**src/rtl/vga_timing_gen_pkg.sv**
```systemverilog
// rtl/vga_timing_gen_pkg.sv - shared 640x480@60 timing constants and types
//
// Purpose : Default raster timing for the VGA path, the control-bit bundle
//           carried down the output delay line, and the sync-level helper.
// Ports   : none (package).

package vga_timing_gen_pkg;

  // Default 640x480@60 Hz timing, 25 MHz pixel clock.
  localparam int DEF_PIXEL_DISPLAY_BIT = 9;
  localparam int DEF_H_ACTIVE          = 640;
  localparam int DEF_H_FP              = 16;
  localparam int DEF_H_SYNC            = 96;
  localparam int DEF_H_BP              = 48;
  localparam int DEF_V_ACTIVE          = 480;
  localparam int DEF_V_FP              = 10;
  localparam int DEF_V_SYNC            = 2;
  localparam int DEF_V_BP              = 33;

  // Control bits that travel together so they stay aligned with the
  // registered pixel colour. Sync bits hold the final pin level.
  typedef struct packed {
    logic hsync;
    logic vsync;
    logic video_on;
  } vga_ctrl_t;

  // Pin level for a sync signal given whether the raw decode is active.
  function automatic logic sync_level(input logic active, input logic pol);
    return active ? pol : ~pol;
  endfunction

endpackage

```
**src/rtl/vga_timing_gen_if.sv**
```systemverilog
// rtl/vga_timing_gen_if.sv - raster coordinate / sync bundle
//
// Purpose : Groups the timing generator outputs for the pixel stages and DAC.
// Ports   : X, Y        pixel coordinates (CW bits)
//           hsync, vsync, video_on   delayed DAC controls
//           line_tick, frame_tick    undelayed update pulses
//           master = generator side, slave = consumers.

interface vga_timing_gen_if #(
  parameter int CW = 10
);

  logic [CW-1:0] X;
  logic [CW-1:0] Y;
  logic          hsync;
  logic          vsync;
  logic          video_on;
  logic          line_tick;
  logic          frame_tick;

  modport master (
    output X, Y, hsync, vsync, video_on, line_tick, frame_tick
  );

  modport slave (
    input X, Y, hsync, vsync, video_on, line_tick, frame_tick
  );

endinterface

```
**src/rtl/vga_timing_gen_delay_line.sv**
```systemverilog
// rtl/vga_timing_gen_delay_line.sv - parameterised reset-to-value shift register
//
// Purpose : Delays a WIDTH-bit word by DEPTH clock cycles; every stage is a
//           register, so dout never has a combinational path from din.
// Ports   : clk   rising-edge clock
//           rst   asynchronous active-high reset, stages load RESET_VAL
//           din   input word
//           dout  din delayed DEPTH cycles

module vga_timing_gen_delay_line #(
  parameter int               WIDTH     = 1,
  parameter int               DEPTH     = 1,
  parameter logic [WIDTH-1:0] RESET_VAL = '0
) (
  input  logic             clk,
  input  logic             rst,
  input  logic [WIDTH-1:0] din,
  output logic [WIDTH-1:0] dout
);

  logic [WIDTH-1:0] stage_q [DEPTH];

  always_ff @(posedge clk or posedge rst) begin
    if (rst) begin
      for (int i = 0; i < DEPTH; i++) begin
        stage_q[i] <= RESET_VAL;
      end
    end else begin
      stage_q[0] <= din;
      for (int i = 1; i < DEPTH; i++) begin
        stage_q[i] <= stage_q[i-1];
      end
    end
  end

  assign dout = stage_q[DEPTH-1];

endmodule

```
**src/rtl/vga_timing_gen.sv**
```systemverilog
// rtl/vga_timing_gen.sv - VGA raster counters, sync decode and tick generation
//
// Purpose : Counts X/Y over the full raster, decodes hsync/vsync/video_on and
//           delays them PIPE_DELAY cycles to line up with the registered pixel
//           colour. line_tick/frame_tick mark the last pixel of a line/frame
//           and are not delayed.
// Ports   : clock_25  pixel clock, rising edge
//           reset     asynchronous active-high reset
//           vga       master side of vga_timing_gen_if (X, Y, hsync, vsync,
//                     video_on, line_tick, frame_tick)

module vga_timing_gen
  import vga_timing_gen_pkg::*;
#(
  parameter int PIXEL_DISPLAY_BIT = DEF_PIXEL_DISPLAY_BIT,
  parameter int H_ACTIVE          = DEF_H_ACTIVE,
  parameter int H_FP              = DEF_H_FP,
  parameter int H_SYNC            = DEF_H_SYNC,
  parameter int H_BP              = DEF_H_BP,
  parameter int V_ACTIVE          = DEF_V_ACTIVE,
  parameter int V_FP              = DEF_V_FP,
  parameter int V_SYNC            = DEF_V_SYNC,
  parameter int V_BP              = DEF_V_BP,
  parameter bit SYNC_POL          = 1'b0,
  parameter int PIPE_DELAY        = 1
) (
  input  logic             clock_25,
  input  logic             reset,
  vga_timing_gen_if.master vga
);

  localparam int CW       = PIXEL_DISPLAY_BIT + 1;
  localparam int H_TOTAL  = H_ACTIVE + H_FP + H_SYNC + H_BP;
  localparam int V_TOTAL  = V_ACTIVE + V_FP + V_SYNC + V_BP;
  localparam int HS_START = H_ACTIVE + H_FP;
  localparam int HS_END   = HS_START + H_SYNC;
  localparam int VS_START = V_ACTIVE + V_FP;
  localparam int VS_END   = VS_START + V_SYNC;

  localparam logic [CW-1:0] H_LAST = CW'(H_TOTAL - 1);
  localparam logic [CW-1:0] V_LAST = CW'(V_TOTAL - 1);

  localparam vga_ctrl_t CTRL_IDLE = '{hsync: ~SYNC_POL, vsync: ~SYNC_POL, video_on: 1'b0};

  generate
    if (PIPE_DELAY < 1 || PIPE_DELAY > 4) begin : g_bad_pipe_delay
      $fatal(1, "vga_timing_gen: PIPE_DELAY must be in 1..4");
    end
  endgenerate

  logic [CW-1:0] x_q;
  logic [CW-1:0] y_q;
  logic          x_last;
  logic          y_last;

  assign x_last = (x_q == H_LAST);
  assign y_last = (y_q == V_LAST);

  // Raster counters: X every cycle, Y on X wrap, both wrap on the last pixel.
  always_ff @(posedge clock_25 or posedge reset) begin
    if (reset) begin
      x_q <= '0;
      y_q <= '0;
    end else if (x_last) begin
      x_q <= '0;
      y_q <= y_last ? '0 : y_q + 1'b1;
    end else begin
      x_q <= x_q + 1'b1;
    end
  end

  logic      hs_raw;
  logic      vs_raw;
  logic      von_raw;
  vga_ctrl_t ctrl_raw;
  vga_ctrl_t ctrl_dly;

  assign hs_raw  = (x_q >= CW'(HS_START)) && (x_q < CW'(HS_END));
  assign vs_raw  = (y_q >= CW'(VS_START)) && (y_q < CW'(VS_END));
  assign von_raw = (x_q < CW'(H_ACTIVE)) && (y_q < CW'(V_ACTIVE));

  // Polarity is applied before the delay line so the reset value of every
  // stage is already the inactive pin level.
  assign ctrl_raw = '{hsync:    sync_level(hs_raw, SYNC_POL),
                      vsync:    sync_level(vs_raw, SYNC_POL),
                      video_on: von_raw};

  vga_timing_gen_delay_line #(
    .WIDTH     ($bits(vga_ctrl_t)),
    .DEPTH     (PIPE_DELAY),
    .RESET_VAL (CTRL_IDLE)
  ) u_ctrl_dly (
    .clk  (clock_25),
    .rst  (reset),
    .din  (ctrl_raw),
    .dout (ctrl_dly)
  );

  assign vga.X          = x_q;
  assign vga.Y          = y_q;
  assign vga.hsync      = ctrl_dly.hsync;
  assign vga.vsync      = ctrl_dly.vsync;
  assign vga.video_on   = ctrl_dly.video_on;
  // Ticks decode straight from the counter registers so they coincide with
  // the X/Y value they mark.
  assign vga.line_tick  = x_last;
  assign vga.frame_tick = x_last && y_last;

endmodule

```
**src/flat_wrapper.sv**
```systemverilog
// flat-port wrapper written by rule: the top's interface ports become plain ports
module vga_timing_gen_flat import vga_timing_gen_pkg::*;
#(
  parameter int PIXEL_DISPLAY_BIT = DEF_PIXEL_DISPLAY_BIT,
  parameter int H_ACTIVE          = DEF_H_ACTIVE,
  parameter int H_FP              = DEF_H_FP,
  parameter int H_SYNC            = DEF_H_SYNC,
  parameter int H_BP              = DEF_H_BP,
  parameter int V_ACTIVE          = DEF_V_ACTIVE,
  parameter int V_FP              = DEF_V_FP,
  parameter int V_SYNC            = DEF_V_SYNC,
  parameter int V_BP              = DEF_V_BP,
  parameter bit SYNC_POL          = 1'b0,
  parameter int PIPE_DELAY        = 1
)
  (clock_25, reset, vga_X, vga_Y, vga_hsync, vga_vsync, vga_video_on, vga_line_tick, vga_frame_tick);
  vga_timing_gen_if #(.CW(10)) vga_i ();
  input  logic clock_25;
  input  logic reset;
  output wire logic [$bits(vga_i.X)-1:0] vga_X;
  output wire logic [$bits(vga_i.Y)-1:0] vga_Y;
  output wire logic [$bits(vga_i.hsync)-1:0] vga_hsync;
  output wire logic [$bits(vga_i.vsync)-1:0] vga_vsync;
  output wire logic [$bits(vga_i.video_on)-1:0] vga_video_on;
  output wire logic [$bits(vga_i.line_tick)-1:0] vga_line_tick;
  output wire logic [$bits(vga_i.frame_tick)-1:0] vga_frame_tick;
  assign vga_X = vga_i.X;
  assign vga_Y = vga_i.Y;
  assign vga_hsync = vga_i.hsync;
  assign vga_vsync = vga_i.vsync;
  assign vga_video_on = vga_i.video_on;
  assign vga_line_tick = vga_i.line_tick;
  assign vga_frame_tick = vga_i.frame_tick;
  vga_timing_gen #(.PIXEL_DISPLAY_BIT(PIXEL_DISPLAY_BIT), .H_ACTIVE(H_ACTIVE), .H_FP(H_FP), .H_SYNC(H_SYNC), .H_BP(H_BP), .V_ACTIVE(V_ACTIVE), .V_FP(V_FP), .V_SYNC(V_SYNC), .V_BP(V_BP), .SYNC_POL(SYNC_POL), .PIPE_DELAY(PIPE_DELAY)) u_core (.clock_25(clock_25), .reset(reset), .vga(vga_i));
endmodule
```
**config.mk**
```make
export PLATFORM = asap7
export DESIGN_NAME = vga_timing_gen_flat
export DESIGN_NICKNAME = d
export VERILOG_FILES = /design/src/rtl/vga_timing_gen_pkg.sv /design/src/rtl/vga_timing_gen_if.sv /design/src/rtl/vga_timing_gen_delay_line.sv /design/src/rtl/vga_timing_gen.sv /design/src/flat_wrapper.sv
export SDC_FILE = /design/constraint.sdc
export NUM_CORES = 1
export LEC_CHECK = 0
export BUFFER_PORTS_ARGS = -buffer_cell BUFx4_ASAP7_75t_R
export CAP_MARGIN = 20
export CORE_MARGIN = 1
export CORE_UTILIZATION = 35
export CORNER = WC
export DETAILED_ROUTE_END_ITERATION = 8
export HOLD_SLACK_MARGIN = 8.0
export PLACE_DENSITY_LB_ADDON = 0.12
export SYNTH_ARGS = -nofsm -noshare
export SYNTH_HDL_FRONTEND = slang
export SYNTH_SLANG_ARGS = --single-unit
```
**constraint.sdc**
```tcl
# times in ps, capacitances in fF
create_clock -name clock_25 -period 1130 [get_ports clock_25]
set_input_delay 169.5 -clock clock_25 [delete_from_list [all_inputs] [get_ports clock_25]]
set_output_delay 169.5 -clock clock_25 [all_outputs]
set_load 0.5 [all_outputs]
```
==> qor.csv <==
stage,metric,value,unit
timing,finalCriticalPeriod,662,ps
floorplan,io_pins,27,
clock_tree,ctsHoldBuffers,0,
clock_tree,cts-resized-gates,0,
clock_tree,tritoncts,done,
yosys,synth_common_cells,"INVx1 (26), DFFASRHQNx1 (23), OR3x1 (9)",
clock_tree,htreeDepth,1,
yosys,post-synth-top-count-cell,INVx1,
worst_setup_path,reg2reg_slack,640,ps
hold_path,hold_class,flip-flop to flip-flop,
timing,fmax,1510,MHz
global_route,grt_pass1_wl,524,um
global_route,grt_start_max_net_pins,24,
timing,rsz0062_at_grt,false,
worst_setup_path,cp.arrival,492,ps
clock_tree,cts_setup_buffers,0,
yosys,synthCells,117,
detailed_routing,drtIter0Drc,8,
floorplan,die_w,9.05,um
place,place.detailed.hpwl,253,um
hold_path,hold_start,u_core.vga.X[0]$_DFF_PP0_,
timing,setup_tns,0,ps
timing,fin_skew,9.24,ps
detailed_routing,via_count,1204,
worst_setup_path,endpoint_kind,output pin,
detailed_routing,wl_m3,159,um
hold_path,whs_path_depth,0,
final_layout,syn2layout_area_growth,30.7,%
worst_setup_path,r2r_start,u_core.vga.X[4]$_DFF_PP0_,
yosys,synth-seq-cells,23,
clock_tree,insertion_delay,72,ps
yosys,synth_seq_area_share,50.1,%
place,gp_congestion,0.498,
detailed_routing,wl_m2,125,um
timing,hold_viol_final,0,
job,drv_cap,0,
floorplan,die_area,81.9,sq um
yosys,avgSynthCellArea,0.149,sq um
floorplan,rows,25,
place,pre_cts_slack,559,ps
detailed_routing,vias_per_cell,5.52,
yosys,netlist.area_leader.share,50.1,%
yosys,synthArstFlopShare,100,%
final_layout,multi_input_area,7.23,sq um
worst_setup_path,required,961,ps
worst_setup_path,rr_worst_depth,4,
clock_tree,numCtsBuffers,3,
yosys,synth_cell_types,30,
yosys,synthTopCellsByArea,"DFFASRHQNx1 (50%), INVx1 (6.5%), XNOR2x2 (5.5%)",
worst_setup_path,startpoint_type,flip-flop,
floorplan,start_util,36.7,%
detailed_routing,final_antenna_net_count,0,
clock_tree,cts-root-buf,BUFx2,
detailed_routing,drt_first_pass_iters,2,
detailed_routing,wl_m4,24,um
detailed_routing,drc_errors,0,
floorplan,die_y,9.05,um
detailed_routing,wl_per_cell,1.48,um
timing,setup_viol,0,
pwr,p_leak,293,nW
pwr,p_per_area,1030,nW/um^2
yosys,synth_warnings,1,
detailed_routing,drt-total-wl,322,um
final_layout,final_util,48.0,%
yosys,synth_top_flop_cell,DFFASRHQNx1,
clock_tree,cts.path.max_buffers,2,
yosys,synth_area_leader_cell,DFFASRHQNx1,
timing,worst_slew_pin_slew,159,ps
final_layout,n_antenna_cell,0,
final_layout,seq_area,8.72,sq um
yosys,netlist_area,17.4,sq um
timing,setup_slack,468,ps
hold_path,min_delay_worst_endpoint,u_core.vga.X[0]$_DFF_PP0_,
clock_tree,path_clk_slew,56,ps
timing,max_slew_margin,50.3,%
outcome,outcome,"complete, no violations",
timing,finalCritPeriodShare,58.6,%
worst_setup_path,setup.worst_path.class,flip-flop to output pin,
timing,slew_violations,0,
global_route,globalRouteOverflowTotal,0,
worst_setup_path,r2r-end,u_core.vga.Y[7]$_DFFE_PP0P_,
place,numPortBuffers,26,
final_layout,fin_nets,171,
global_route,grt_pass1_vias,1118,
pwr,vdd_drop_max,368,uV
final_layout,nFillCells,253,
final_layout,drive_above_1_share,33.3,%
floorplan,core,47.4,sq um
worst_setup_path,crit_fanout,13,
global_route,track_usage,5.20,%
clock_tree,clock-sinks,23,
## flip-flops by register name (all words and copies together) (netlist names)
name	flops
u_core.vga.X	10
u_core.u_ctrl_dly.dout	3
u_core.vga.Y	10
## worst max path at each step
| stage | startpoint | endpoint | slack, ps | cells after the start |
|---|---|---|---|---|
| 5_1_grt | u_core.vga.X[4]$_DFF_PP0_ | vga_line_tick | 452 | 4 |
| 4_1_cts | u_core.vga.X[4]$_DFF_PP0_ | vga_line_tick | 466 | 4 |
| 6_report | u_core.vga.X[4]$_DFF_PP0_ | vga_line_tick | 468 | 4 |
| 2_1_floorplan | u_core.vga.X[4]$_DFF_PP0_ | vga_line_tick | 616 | 4 |
| 3_5_place_dp | u_core.vga.X[4]$_DFF_PP0_ | vga_line_tick | 559 | 4 |
| 3_3_place_gp | u_core.vga.X[4]$_DFF_PP0_ | vga_line_tick | 562 | 4 |
## final cells by class
class                      count  area share [%]
sequential                    23            38.3
multi-input combinational     64            31.8
timing repair buffer          27            12.0
tap                           50            6.41
inverter                      27            5.25
tie                           23            4.42
clock buffer                   4            1.86
## worst max-delay path, cell delays in order (launching register included)
cell and delay, ps:
DFFASRHQNx1 132, OR5x1 88, OR5x2 121, INVx1 36, BUFx4 43
## metrics by stage
step	cells	area (sq um)	hold slack (ps)	power [W]
global placement	214	22.3	90.4	0.0000133
floorplan	139	18.4	86.7	0.0000130
global route	218	22.8	93.9	0.0000244
CTS	218	22.8	90.7	0.0000239
finish	218	22.8	90.9	0.0000235
detailed placement	214	22.3	91.5	0.0000133
## per-layer routing
metal	GRT usage (%)	part of all wire (%)	up-vias
M6	0	0	0
M5	2.16	4.0	0
M7	0	0	-
M2	11.9	39	666
M3	9.95	49	61
M4	1.55	7.5	20
M1	-	-	457
## where the power goes
part           internal [W]   total [W]  leakage (nW)  switching, W
logic           0.000000105  0.00000115           237   0.000000803
registers         0.0000117   0.0000118          49.2             0
clock network    0.00000505   0.0000106          7.07    0.00000557
## cells by family after synthesis
family | after synthesis | share of synthesized area [%]
buffers and inverters | 29 | 8.12
flip-flops | 23 | 50.1
AND/OR/NAND/NOR | 41 | 23.5
XOR/XNOR | 11 | 10.5
other | 1 | 0.251
AO/OA/AOI/OAI | 12 | 7.54
## cells in the final DEF (no fill, tap or decap), drive strengths merged, types with 2 or more instances in the layout
cell type  instances
OA211              2
NOR2               5
OR5                5
AND2               4
OR2                3
AND5               2
TIEHI             23
AND3               3
BUF               31
OR3                9
OAI21              3
AO21               5
DFFASRHQN         23
INV               27
OR4                7
XNOR2             10
Note: power is estimated with default switching activity, not from simulation.
